<file path="config.mk">
export PLATFORM = ihp-sg13g2
export DESIGN_NAME = sdram_cmd_arbiter
export DESIGN_NICKNAME = d
export VERILOG_FILES = /design/src/rtl/sdram_pkg.sv /design/src/rtl/sdram_rr_arbiter.sv /design/src/rtl/sdram_cmd_arbiter.sv
export SDC_FILE = /design/constraint.sdc
export NUM_CORES = 1
export LEC_CHECK = 0
export BUFFER_PORTS_ARGS = -buffer_cell sg13g2_buf_1
export CORE_UTILIZATION = 48
export DETAILED_ROUTE_END_ITERATION = 10
export GPL_ROUTABILITY_DRIVEN = 1
export PLACE_DENSITY_LB_ADDON = 0.15
export SLEW_MARGIN = 20
export SYNTH_ARGS = -nofsm -noshare
export SYNTH_HDL_FRONTEND = slang
export SYNTH_HIERARCHICAL = 1
export SYNTH_SLANG_ARGS = --single-unit
</file>
<file path="constraint.sdc">
create_clock -name sclk -period 4.55 [get_ports sclk]
set_input_delay 0.6825 -clock sclk [delete_from_list [all_inputs] [get_ports sclk]]
set_output_delay 0.6825 -clock sclk [all_outputs]
set_load 0.02 [all_outputs]
</file>
<file path="src/rtl/sdram_pkg.sv">
// Shared SDRAM command encodings ({cs_n,ras_n,cas_n,we_n}) and the
// one-hot state encodings of the command arbiter FSM.
package sdram_pkg;

  localparam logic [3:0] CMD_NOP  = 4'b0111;
  localparam logic [3:0] CMD_PRE  = 4'b0010;
  localparam logic [3:0] CMD_AREF = 4'b0001;
  localparam logic [3:0] CMD_MRS  = 4'b0000;
  localparam logic [3:0] CMD_ACT  = 4'b0011;
  localparam logic [3:0] CMD_RD   = 4'b0101;
  localparam logic [3:0] CMD_WR   = 4'b0100;

  localparam logic [3:0] S_IDLE  = 4'b0001;
  localparam logic [3:0] S_ARBIT = 4'b0010;
  localparam logic [3:0] S_AREF  = 4'b0100;
  localparam logic [3:0] S_GRANT = 4'b1000;

endpackage

</file>
<file path="src/rtl/sdram_rr_arbiter.sv">
// Combinational round-robin pick: first asserted request at or after ptr,
// wrapping modulo NCH.
//   req     : per-channel request vector
//   ptr     : channel with highest priority this cycle
//   gnt_oh  : one-hot winner (zero when no request)
//   gnt_idx : winner index (zero when no request)
//   gnt_vld : at least one request asserted
module sdram_rr_arbiter #(
  parameter int unsigned NCH = 2
) (
  input  logic [NCH-1:0]                       req,
  input  logic [((NCH > 1) ? $clog2(NCH) : 1)-1:0] ptr,
  output logic [NCH-1:0]                       gnt_oh,
  output logic [((NCH > 1) ? $clog2(NCH) : 1)-1:0] gnt_idx,
  output logic                                 gnt_vld
);

  localparam int unsigned IW = (NCH > 1) ? $clog2(NCH) : 1;

  int unsigned cand;

  // Scan channels in priority order starting at ptr; first hit wins.
  always_comb begin
    gnt_oh  = '0;
    gnt_idx = '0;
    gnt_vld = 1'b0;
    cand    = 0;
    for (int unsigned k = 0; k < NCH; k++) begin
      cand = (32'(ptr) + k) % NCH;
      if (!gnt_vld && ((req & (NCH'(1) << cand)) != '0)) begin
        gnt_vld = 1'b1;
        gnt_idx = IW'(cand);
        gnt_oh  = NCH'(1) << cand;
      end
    end
  end

endmodule

</file>
<file path="src/rtl/sdram_cmd_arbiter.sv">
// SDRAM command/bus arbiter: multiplexes the init engine, the auto-refresh
// engine and NCH client engines onto registered SDRAM pin outputs.
//   sclk/srst           : clock, asynchronous active-high reset
//   init_*              : init engine handshake and command/address
//   aref_*              : refresh request/done, command/address, enable
//   cli_*               : per-client request/done/command/address/bank/data,
//                         one-hot enable, abort hint, broadcast read data
//   grant_id            : current/last granted client
//   sdram_*             : registered pin command/address/bank/DQ out/DQ oe
//   sdram_dq_in         : DQ pad input
//   err_timeout         : sticky grant watchdog error
module sdram_cmd_arbiter
  import sdram_pkg::*;
#(
  parameter int unsigned NCH     = 2,
  parameter int unsigned AW      = 12,
  parameter int unsigned BW      = 2,
  parameter int unsigned DW      = 16,
  parameter int unsigned TIMEOUT = 1023
) (
  input  logic                    sclk,
  input  logic                    srst,
  input  logic                    init_done,
  input  logic [3:0]              init_cmd,
  input  logic [AW-1:0]           init_addr,
  input  logic                    aref_ask,
  input  logic                    aref_end,
  input  logic [3:0]              aref_cmd,
  input  logic [AW-1:0]           aref_addr,
  output logic                    aref_en,
  input  logic [NCH-1:0]          cli_ask,
  input  logic [NCH-1:0]          cli_end,
  input  logic [4*NCH-1:0]        cli_cmd,
  input  logic [AW*NCH-1:0]       cli_addr,
  input  logic [BW*NCH-1:0]       cli_bank,
  input  logic [DW*NCH-1:0]       cli_wdata,
  input  logic [NCH-1:0]          cli_oe,
  output logic [NCH-1:0]          cli_en,
  output logic                    cli_abort,
  output logic [DW-1:0]           cli_rdata,
  output logic [((NCH > 1) ? $clog2(NCH) : 1)-1:0] grant_id,
  output logic [3:0]              sdram_cmd,
  output logic [AW-1:0]           sdram_addr,
  output logic [BW-1:0]           sdram_bank,
  output logic [DW-1:0]           sdram_dq_out,
  output logic                    sdram_dq_oe,
  input  logic [DW-1:0]           sdram_dq_in,
  output logic                    err_timeout
);

  localparam int unsigned IW = (NCH > 1) ? $clog2(NCH) : 1;
  localparam int unsigned WW = (TIMEOUT > 0) ? $clog2(TIMEOUT + 1) : 1;

  logic [3:0]     state, state_nx;
  logic [IW-1:0]  rr_ptr, arb_idx;
  logic [NCH-1:0] arb_oh, gnt_oh;
  logic           arb_vld, arb_take;
  logic [WW-1:0]  wd_cnt;
  logic           wd_hit, wd_fire;

  logic [3:0]     src_cmd;
  logic [AW-1:0]  src_addr;
  logic [BW-1:0]  src_bank;
  logic [DW-1:0]  src_dq;
  logic           src_oe;

  int unsigned    gsel;
  logic [3:0]     g_cmd;
  logic [AW-1:0]  g_addr;
  logic [BW-1:0]  g_bank;
  logic [DW-1:0]  g_dq;
  logic           g_end, g_oe;

  // Granted client's bus slice.
  assign gsel   = 32'(grant_id);
  assign g_cmd  = cli_cmd[gsel*4 +: 4];
  assign g_addr = cli_addr[gsel*AW +: AW];
  assign g_bank = cli_bank[gsel*BW +: BW];
  assign g_dq   = cli_wdata[gsel*DW +: DW];
  assign g_end  = |(cli_end & gnt_oh);
  assign g_oe   = |(cli_oe & gnt_oh);

  // Watchdog fires in the TIMEOUT-th grant cycle (counter starts at 0).
  assign wd_hit = (TIMEOUT != 0) && (wd_cnt == WW'(TIMEOUT - 1));

  sdram_rr_arbiter #(.NCH(NCH)) u_rr (
    .req     (cli_ask),
    .ptr     (rr_ptr),
    .gnt_oh  (arb_oh),
    .gnt_idx (arb_idx),
    .gnt_vld (arb_vld)
  );

  // State register.
  always_ff @(posedge sclk or posedge srst) begin
    if (srst) state <= S_IDLE;
    else      state <= state_nx;
  end

  // Next state, source select and enables.
  always_comb begin
    state_nx  = state;
    src_cmd   = CMD_NOP;
    src_addr  = '0;
    src_bank  = '0;
    src_dq    = '0;
    src_oe    = 1'b0;
    cli_en    = '0;
    cli_abort = 1'b0;
    aref_en   = 1'b0;
    arb_take  = 1'b0;
    wd_fire   = 1'b0;
    case (state)
      S_IDLE: begin
        src_cmd  = init_cmd;
        src_addr = init_addr;
        if (init_done) state_nx = S_ARBIT;
      end
      S_ARBIT: begin
        if (aref_ask) begin
          state_nx = S_AREF;
        end else if (arb_vld) begin
          state_nx = S_GRANT;
          arb_take = 1'b1;
        end
      end
      S_AREF: begin
        aref_en  = 1'b1;
        src_cmd  = aref_cmd;
        src_addr = aref_addr;
        if (aref_end) state_nx = S_ARBIT;
      end
      S_GRANT: begin
        cli_en    = aref_ask ? '0 : gnt_oh;
        cli_abort = aref_ask;
        src_cmd   = g_cmd;
        src_addr  = g_addr;
        src_bank  = g_bank;
        src_dq    = g_dq;
        src_oe    = g_oe;
        if (g_end) begin
          state_nx = S_ARBIT;
        end else if (wd_hit) begin
          // Stuck client: drop the bus without issuing its command.
          state_nx = S_ARBIT;
          src_cmd  = CMD_NOP;
          src_oe   = 1'b0;
          wd_fire  = 1'b1;
        end
      end
      default: state_nx = S_IDLE;
    endcase
  end

  // Pin registers, grant bookkeeping, watchdog and read-data capture.
  always_ff @(posedge sclk or posedge srst) begin
    if (srst) begin
      sdram_cmd    <= CMD_NOP;
      sdram_addr   <= '0;
      sdram_bank   <= '0;
      sdram_dq_out <= '0;
      sdram_dq_oe  <= 1'b0;
      cli_rdata    <= '0;
      grant_id     <= '0;
      gnt_oh       <= '0;
      rr_ptr       <= '0;
      wd_cnt       <= '0;
      err_timeout  <= 1'b0;
    end else begin
      sdram_cmd    <= src_cmd;
      sdram_addr   <= src_addr;
      sdram_bank   <= src_bank;
      sdram_dq_out <= src_dq;
      sdram_dq_oe  <= src_oe;
      cli_rdata    <= sdram_dq_in;
      if (arb_take) begin
        grant_id <= arb_idx;
        gnt_oh   <= arb_oh;
        rr_ptr   <= (arb_idx == IW'(NCH - 1)) ? '0 : arb_idx + IW'(1);
        wd_cnt   <= '0;
      end else if (state == S_GRANT && !wd_hit) begin
        wd_cnt <= wd_cnt + WW'(1);
      end
      if (wd_fire) err_timeout <= 1'b1;
    end
  end

endmodule

</file>
==> summary.md, run 1 <==
| Metric | Value |
|---|---|
| Clk slew on worst S/H paths | `around 0.030 ns` |
| Final Hold Fails | `0` |
| Post-Syn Nets | `441` |
| Main flop type after synthesis | `dfrbpq_1` |
| # rows | `28` |
| Comb pwr share | `0.217` |
| Final core occ | `0.655` |
| Number of global-route vias before repair | `between 2000 and 3000` |
| CP Data Required Time | `approximately 3.9 ns` |
| Clock power share | `0.227` |
| Drt pass-1 iters | `4` |
| # Max-Cap Violations | `0` |
| Tap Count | `0` |
| Status | `complete, but fails checks` |
| Routed WL | `around 14 mm` |
| Worst setup path start | `state[3]` |
| Drt via density | `about 5.4` |
| # resized after CTS | `0` |
| Clock buffer depth | `2` |
| Worst path cell trace | `nor2b_2, nand2_2, nor2_1, and2_1, buf_1` |
| Worst-Skew Late Latency | `~0.33 ns` |
| Synth Instances | `around 310` |
| Sw Share | `0.244` |
| Synth cell types | `31` |
| Die area | `around 21000 sq um` |
| Failing checks | `fanout limit` |
| Drt initial violations | `~120` |
| Post-CTS setup buffers | `0` |
| Sequential share of power | `0.556` |
| Wirelength per Cell | `around 26 um` |
| Max_slew headroom | `0.884` |
| H-tree Lvls | `4` |
| Clock sink count | `70` |
| Horiz. Die Dim | `about 150 um` |
| GRT Overall Usage | `0.0904` |
| Final setup fails | `0` |
| Min cycle time layout | `2.01 ns` |
| Core area | `approximately 12000 sq um` |
| Ant. Diodes | `0` |
| Synth Register Bits | `70` |
| Final net count | `approximately 660` |
| IO Count | `184` |
| Crit path largest cell delay | `around 0.26 ns` |
| PortBufs | `183` |
| # DRC | `0` |
| Startpoint of the worst register-to-register path | `state[3]` |
| Placed insts | `510` |
| Syn_area_per_cell | `between 15 and 20 sq um` |
| Yosys warnings | `4` |
| Crit. End Element | `output pin` |
| Quantity of hold-fixing buffers added after cts | `0` |
| Global route overflow | `0` |
| F_max | `0.498 GHz` |
| Worst Hold Class | `register to register` |
| Initial core utilization | `0.503` |
| Internal Pwr Total | `between 1 and 1.5 mW` |
| Vias | `~2900` |
| Final worst path period share | `0.441` |
| Nature of the critical path startpoint | `register` |
| Die H | `approximately 150 um` |
| Unrepaired setup endpoints after global routing | `no` |
| Worst Tran Pin Value | `between 0.2 and 0.3 ns` |
| Fin cells | `between 500 and 600` |
| Max-fanout violation count | `1` |
| Hold wc startpoint | `err_timeout` |
| Routed Antenna Nets | `0` |
| First-pass GRT wire length | `between 20 and 25 mm` |
| Slowest stage cell, crit path | `dfrbpq_1` |
| Worst Path Max Fanout | `8` |
| Setup TNS | `0 ns` |
| Post-Route Skew | `approximately 0.0034 ns` |
| Max Slew Vio Count | `0` |
| Register area share after synthesis | `0.589` |
| CTS buffer count | `17` |
| Share of cells above drive strength 1 | `0.0447` |
| Area grow syn2layout | `30.3%` |
| Placer congestion estimate | `just over 0.6` |
| Initial antenna violation count | `0` |
| Total leakage power | `292 nW` |
| Post-DP HPWL | `11.8 mm` |
| Largest net degree at the start of global routing | `17` |
| Peak supply drop | `2.12 mV` |
| CTS tree | `built` |
| CTS Root Cell | `buf_4` |
| Power Density | `between 200 and 300 nW/um^2` |
| CP Class | `register to output pin` |
| Netlist Area Pre-Place | `around 5800 sq um` |
| Psw | `~0.47 mW` |
| Data arrival, critical path | `about 1.3 ns` |
==> layout make-up <==
cell class              count  area (sq um)
repair buffers            216          1570
clock buffers              17           392
flip-flops and latches     70          3430
inverters                  12          65.3
clock inverters            10          54.4
multi-input cells         212          2080
fillers                   589          4000
==> power by group through the flow <==
stage               Sequential, mW  Combinational, mW  Clock (mW)
CTS                           1.07              0.420       0.443
finish                        1.07              0.417       0.437
global route                  1.08              0.465       0.471
detailed placement            1.07              0.419           0
floorplan                     1.10              0.268           0
global placement              1.07              0.411           0
==> final timing paths <==
kind / endpoint / slack, ns / cells after the start
max reg2reg: sdram_addr[9] / 3.21 / 5
max in group asynchronous: sdram_addr[11] / 3.17 / 5
min reg2reg: err_timeout / 0.29 / 1
max: cli_en[0] / 2.54 / 5
min in group asynchronous: cli_rdata[9] / 0.63 / 2
min: err_timeout / 0.29 / 1
==> logic make-up after synthesis <==
group	after synthesis	share of synthesized area
AO/OA/AOI/OAI	83	0.138
buffers and inverters	32	0.0539
multiplexers	7	0.0218
flip-flops	70	0.589
AND/OR/NAND/NOR	119	0.190
XOR/XNOR	3	0.00748
==> critical path, delay by kind of cell, from the launching register on <==
family        cells  cell delay [ns]
buf+inv           1             0.12
flops             1             0.26
simple gates      4             0.62
==> cells in the final DEF, fill, tap and decap left out, types with 2 or more instances in the layout <==
master / count
a21o_1: 4
a21oi_1: 39
a22oi_1: 19
and2_1: 5
and3_1: 5
and4_1: 3
buf_1: 216
buf_8: 16
dfrbpq_1: 70
inv_1: 22
mux2_1: 7
nand2_1: 11
nand2b_1: 8
nand3_1: 7
nand4_1: 5
nor2_1: 27
nor2b_1: 33
nor2b_2: 3
nor3_1: 2
nor4_2: 2
o21ai_1: 21
or2_1: 2
or3_1: 3
xor2_1: 2
==> state kept, by name (all words and copies together) (netlist names) <==
name and cells:
cli_rdata 16, err_timeout 1, gnt_oh 2, grant_id 1
rr_ptr 1, sdram_addr 12, sdram_bank 2, sdram_cmd 4
sdram_dq_oe 1, sdram_dq_out 16, state 4, wd_cnt 10
==> cells in the mapped netlist, types with 7 or more instances <==
cell type / instances / share of area
mux2_1: 7 / 0.022
nand3_1: 7 / 0.011
a21oi_1: 39 / 0.061
a22oi_1: 19 / 0.035
nand2_1: 11 / 0.014
nand2b_1: 8 / 0.012
o21ai_1: 21 / 0.033
nor2b_1: 33 / 0.051
buf_1: 10 / 0.012
nor2_1: 27 / 0.034
dfrbpq_1: 70 / 0.59
inv_1: 12 / 0.011
==> through the flow <==
| step | setup slack [ns] | power (mW) | area (sq um) | hold slack [ns] |
|---|---|---|---|---|
| 5_1_grt | 2.44 | 2.01 | 7590 | 0.300 |
| 2_1_floorplan | 2.44 | 1.37 | 5820 | 0.271 |
| 4_1_cts | 2.54 | 1.93 | 7590 | 0.292 |
| 3_3_place_gp | 2.78 | 1.48 | 7140 | 0.276 |
| 6_report | 2.54 | 1.92 | 7590 | 0.289 |
| 3_5_place_dp | 2.77 | 1.49 | 7140 | 0.286 |
==> layer usage <==
metal	share of wire	wire (um)	track usage
Metal4	0.023	315	0.00130
Metal2	0.53	7350	0.231
Metal3	0.45	6270	0.140
Metal5	0.00036	5	0
Power figures use the tool's default switching activity.
==> run 2, diff against run 1 <==
--- a/config.mk
+++ b/config.mk
@@ -5,8 +5,9 @@
 export SDC_FILE = /design/constraint.sdc
 export NUM_CORES = 1
 export LEC_CHECK = 0
+export ABC_AREA = 1
 export BUFFER_PORTS_ARGS = -buffer_cell sg13g2_buf_1
-export CORE_UTILIZATION = 48
+export CORE_UTILIZATION = 42
 export DETAILED_ROUTE_END_ITERATION = 10
 export GPL_ROUTABILITY_DRIVEN = 1
 export PLACE_DENSITY_LB_ADDON = 0.15
==> constraint.sdc (replaced) <==
create_clock -name sclk -period 1.7 [get_ports sclk]
set_input_delay 0.255 -clock sclk [delete_from_list [all_inputs] [get_ports sclk]]
set_output_delay 0.255 -clock sclk [all_outputs]
set_load 0.02 [all_outputs]
==> summary.md, run 2 <==
| Metric | Value |
|---|---|
| Status | `complete, but fails checks` |
| Failing checks | `fanout limit` |
| Vias | `3038 (+4.0%)` |
| Routed Antenna Nets | `0 (unchanged)` |
| Synth Register Bits | `70 (unchanged)` |
| Final setup fails | `0 (unchanged)` |
| Metal3 WL | `6.33 mm (+1.0%)` |
| First-pass GRT wire length | `21.6 mm (+3.1%)` |
| # DRC | `0 (unchanged)` |
| CP Data Required Time | `1.44 ns (-2.43 ns)` |
| Initial antenna violation count | `0 (unchanged)` |
| Synth top area share | `0.581 (-0.00838)` |
| Clock buffer depth | `2 (unchanged)` |
| Worst Hold Slack | `0.0970 ns (-0.192 ns)` |
| Worst-Skew Late Latency | `0.33 ns (about the same)` |
| Register area share after synthesis | `0.581 (-0.00838)` |
| Max-fanout violation count | `1 (unchanged)` |
| CTS tree | `built` |
| Final worst path period share | `0.868` |
| # rows | `31 (+11%)` |
| Min cycle time layout | `between 1 and 1.5 ns` |
| Final net count | `729 (+11%)` |
| Clock sink count | `70 (unchanged)` |
| Horiz. Die Dim | `154 um (+5.8%)` |
| Worst Hold Class | `primary input to register` |
| Share of cells above drive strength 1 | `0.0541 (+0.00941)` |
| Top sig layer | `Metal4` |
| # resized after CTS | `0 (unchanged)` |
| Routed WL | `14.2 mm (+1.7%)` |
| Metal4 routed WL | `120 um (-62%)` |
| Drt initial violations | `95 (-18%)` |
| CTS buffer count | `17 (unchanged)` |
| Max_slew headroom | `0.898 (+0.0136)` |
| Power Density | `635 nW/um^2 (+150%)` |
| Top post-synthesis cells by count | `nand2_1, dfrbpq_1, nand2b_1` |
| GRT Overall Usage | `0.0822 (-0.00821)` |
| R2R setup slack | `0.55 ns (-2.66 ns)` |
| Top cells by area, synth | `dfrbpq_1, nand2_1, nand2b_1` |
| Data arrival, critical path | `1.22 ns (-0.10 ns)` |
| Synth cell types | `25 (-19%)` |
| # Max-Cap Violations | `0 (unchanged)` |
| Drt pass-1 iters | `6 (+2)` |
| # fillers | `756 (+28%)` |
| Main flop type after synthesis | `dfrbpq_1` |
| CTS Root Cell | `buf_4` |
| Number of global-route vias before repair | `3224 (+9.1%)` |
| Post-DP HPWL | `11.8 mm (+0.16%)` |
| Global route overflow | `0 (unchanged)` |
| Core area | `13800 sq um (+19%)` |
| Wirelength per Cell | `23.2 um (-10%)` |
| Setup TNS | `0 ns (unchanged)` |
| Area leader, netlist | `dfrbpq_1` |
| Top flop regs | `cli_rdata (16), sdram_dq_out (16), sdram_addr (12)` |
| Total leakage power | `408 nW (+40%)` |
| Worst Path Max Fanout | `8 (unchanged)` |
| Nature of the critical path startpoint | `register` |
| H-tree Lvls | `4 (unchanged)` |
| Synth Instances | `366 (+17%)` |
| Peak supply drop | `10.6 mV (+400%)` |
| Initial core utilization | `0.427 (-0.0758)` |
| IO Count | `184 (unchanged)` |
| Startpoint of the worst register-to-register path | `state[3]` |
| Top-count cell post-synth | `nand2_1` |
| F_max | `between 0.6 and 0.7 GHz` |
| Final Hold Fails | `0 (unchanged)` |
| Tap Count | `0 (unchanged)` |
| Multi-input logic area | `2200 sq um (+5.8%)` |
| Yosys warnings | `4 (unchanged)` |
| Post-Syn Nets | `493 (+12%)` |
| CP Class | `register to output pin` |
| R2r endpoint | `sdram_addr[6]` |
| Syn_area_per_cell | `16.1 sq um (-13%)` |
| Area grow syn2layout | `36.4%` |
| Die H | `154 um (+5.8%)` |
| Ant. Diodes | `0 (unchanged)` |
| Min-Delay Endpoint | `sdram_dq_out[13]` |
| Commonest non-fill, non-tap cell in the layout | `buf_1` |
| Hold wc startpoint | `cli_wdata[13]` |
| Post-Route Skew | `0.00537 ns (+0.00196 ns)` |
| Max Slew Vio Count | `0 (unchanged)` |
| Worst hold stages | `3 (+2)` |
| Tot Pwr | `5.12 mW (+170%)` |
| Clk slew on worst S/H paths | `0.03 ns (about the same)` |
| Drt via density | `4.98 (-8.4%)` |
| PortBufs | `183 (unchanged)` |
| Sequential cell area | `3430 sq um (unchanged)` |
| Path depth of the worst reg2reg path | `8 (+3)` |
| Commonest cells after routing, fill and taps aside | `buf_1, nand2_1, dfrbpq_1` |
| Largest net degree at the start of global routing | `17 (unchanged)` |
| Crit. End Element | `output pin` |
| Unrepaired setup endpoints after global routing | `no` |
| Netlist Area Pre-Place | `5910 sq um (+1.4%)` |
| Worst Tran Pin Value | `0.257 ns (-0.0341 ns)` |
| Die area | `23600 sq um (+12%)` |
| Wire length on Metal2 | `7.73 mm (+5.1%)` |
| Placer congestion estimate | `0.539 (-11%)` |
run 2: changes by cell type after synthesis, sizes merged, moves of 5 or more:
cell	change
nand2	+65
nand2b	+33
nor2b	-19
a22oi	-15
nand3	+15
inv	+12
o21ai	-10
mux2	-7
nor2	+6
nor3	+6
and3	-5
run 2: report_power, final:
group          internal [mW]  switching, mW
registers               2.66         0.0936
clock network          0.725          0.443
logic                  0.499          0.693
total                   3.89           1.23
run 2: cell families (layout without fill, tap and decap cells):
logic type | count (synthesis) | count (layout) | share of synthesized area
AND/OR/NAND/NOR | 204 | 204 | 0.290
flip-flops | 70 | 70 | 0.581
AO/OA/AOI/OAI | 51 | 51 | 0.0802
buffers and inverters | 40 | 284 | 0.0467
XOR/XNOR | 1 | 1 | 0.00246
run 2: final cells by class:
| type | instances | area share |
|---|---|---|
| repair buffers | 233 | 0.228 |
| inverters | 24 | 0.0176 |
| clock inverters | 10 | 0.00676 |
| multi-input cells | 256 | 0.273 |
| clock buffers | 17 | 0.0487 |
| flip-flops and latches | 70 | 0.426 |
run 2: critical path, cell delays in order, from the launching register on:
cell and delay (ns):
dfrbpq_1 0.21, inv_2 0.03, nor2_1 0.08, nand2_2 0.15, buf_1 0.17, nor3_1 0.11
buf_1 0.14
run 2: what timing repair did:
item | in CTS | in global routing
endpoints found under the hold margin | 12 | 4
hold buffers | 12 | 4
setup buffers | 0 | 0
run 2: worst max-delay path by stage:
stage / start / to / slack [ns] / depth (start not counted)
5_1_grt: state[3] / cli_en[1] / 0.07 / 6
4_1_cts: state[3] / cli_en[0] / 0.19 / 6
3_5_place_dp: aref_ask / grant_id / 0.52 / 7
3_3_place_gp: aref_ask / grant_id / 0.58 / 7
2_1_floorplan: srst / cli_rdata[0] / 0.02 / 1
6_report: state[3] / cli_en[0] / 0.22 / 6
run 2: stage by stage:
stage	instances	cell area, sq um	setup slack [ns]	utilization
after floorplan	366	5910	0.0161	-
after global placement	567	7350	0.577	0.531
after detailed placement	567	7350	0.519	0.531
after CTS	606	7990	0.188	0.577
after global routing	610	8050	0.0654	0.582
final	610	8050	0.224	0.582
run 2: metal layers:
metal	global-route usage	up-vias
Metal5	0	-
Metal3	0.132	26
Metal1	-	1707
Metal2	0.206	1305
Metal4	0	0
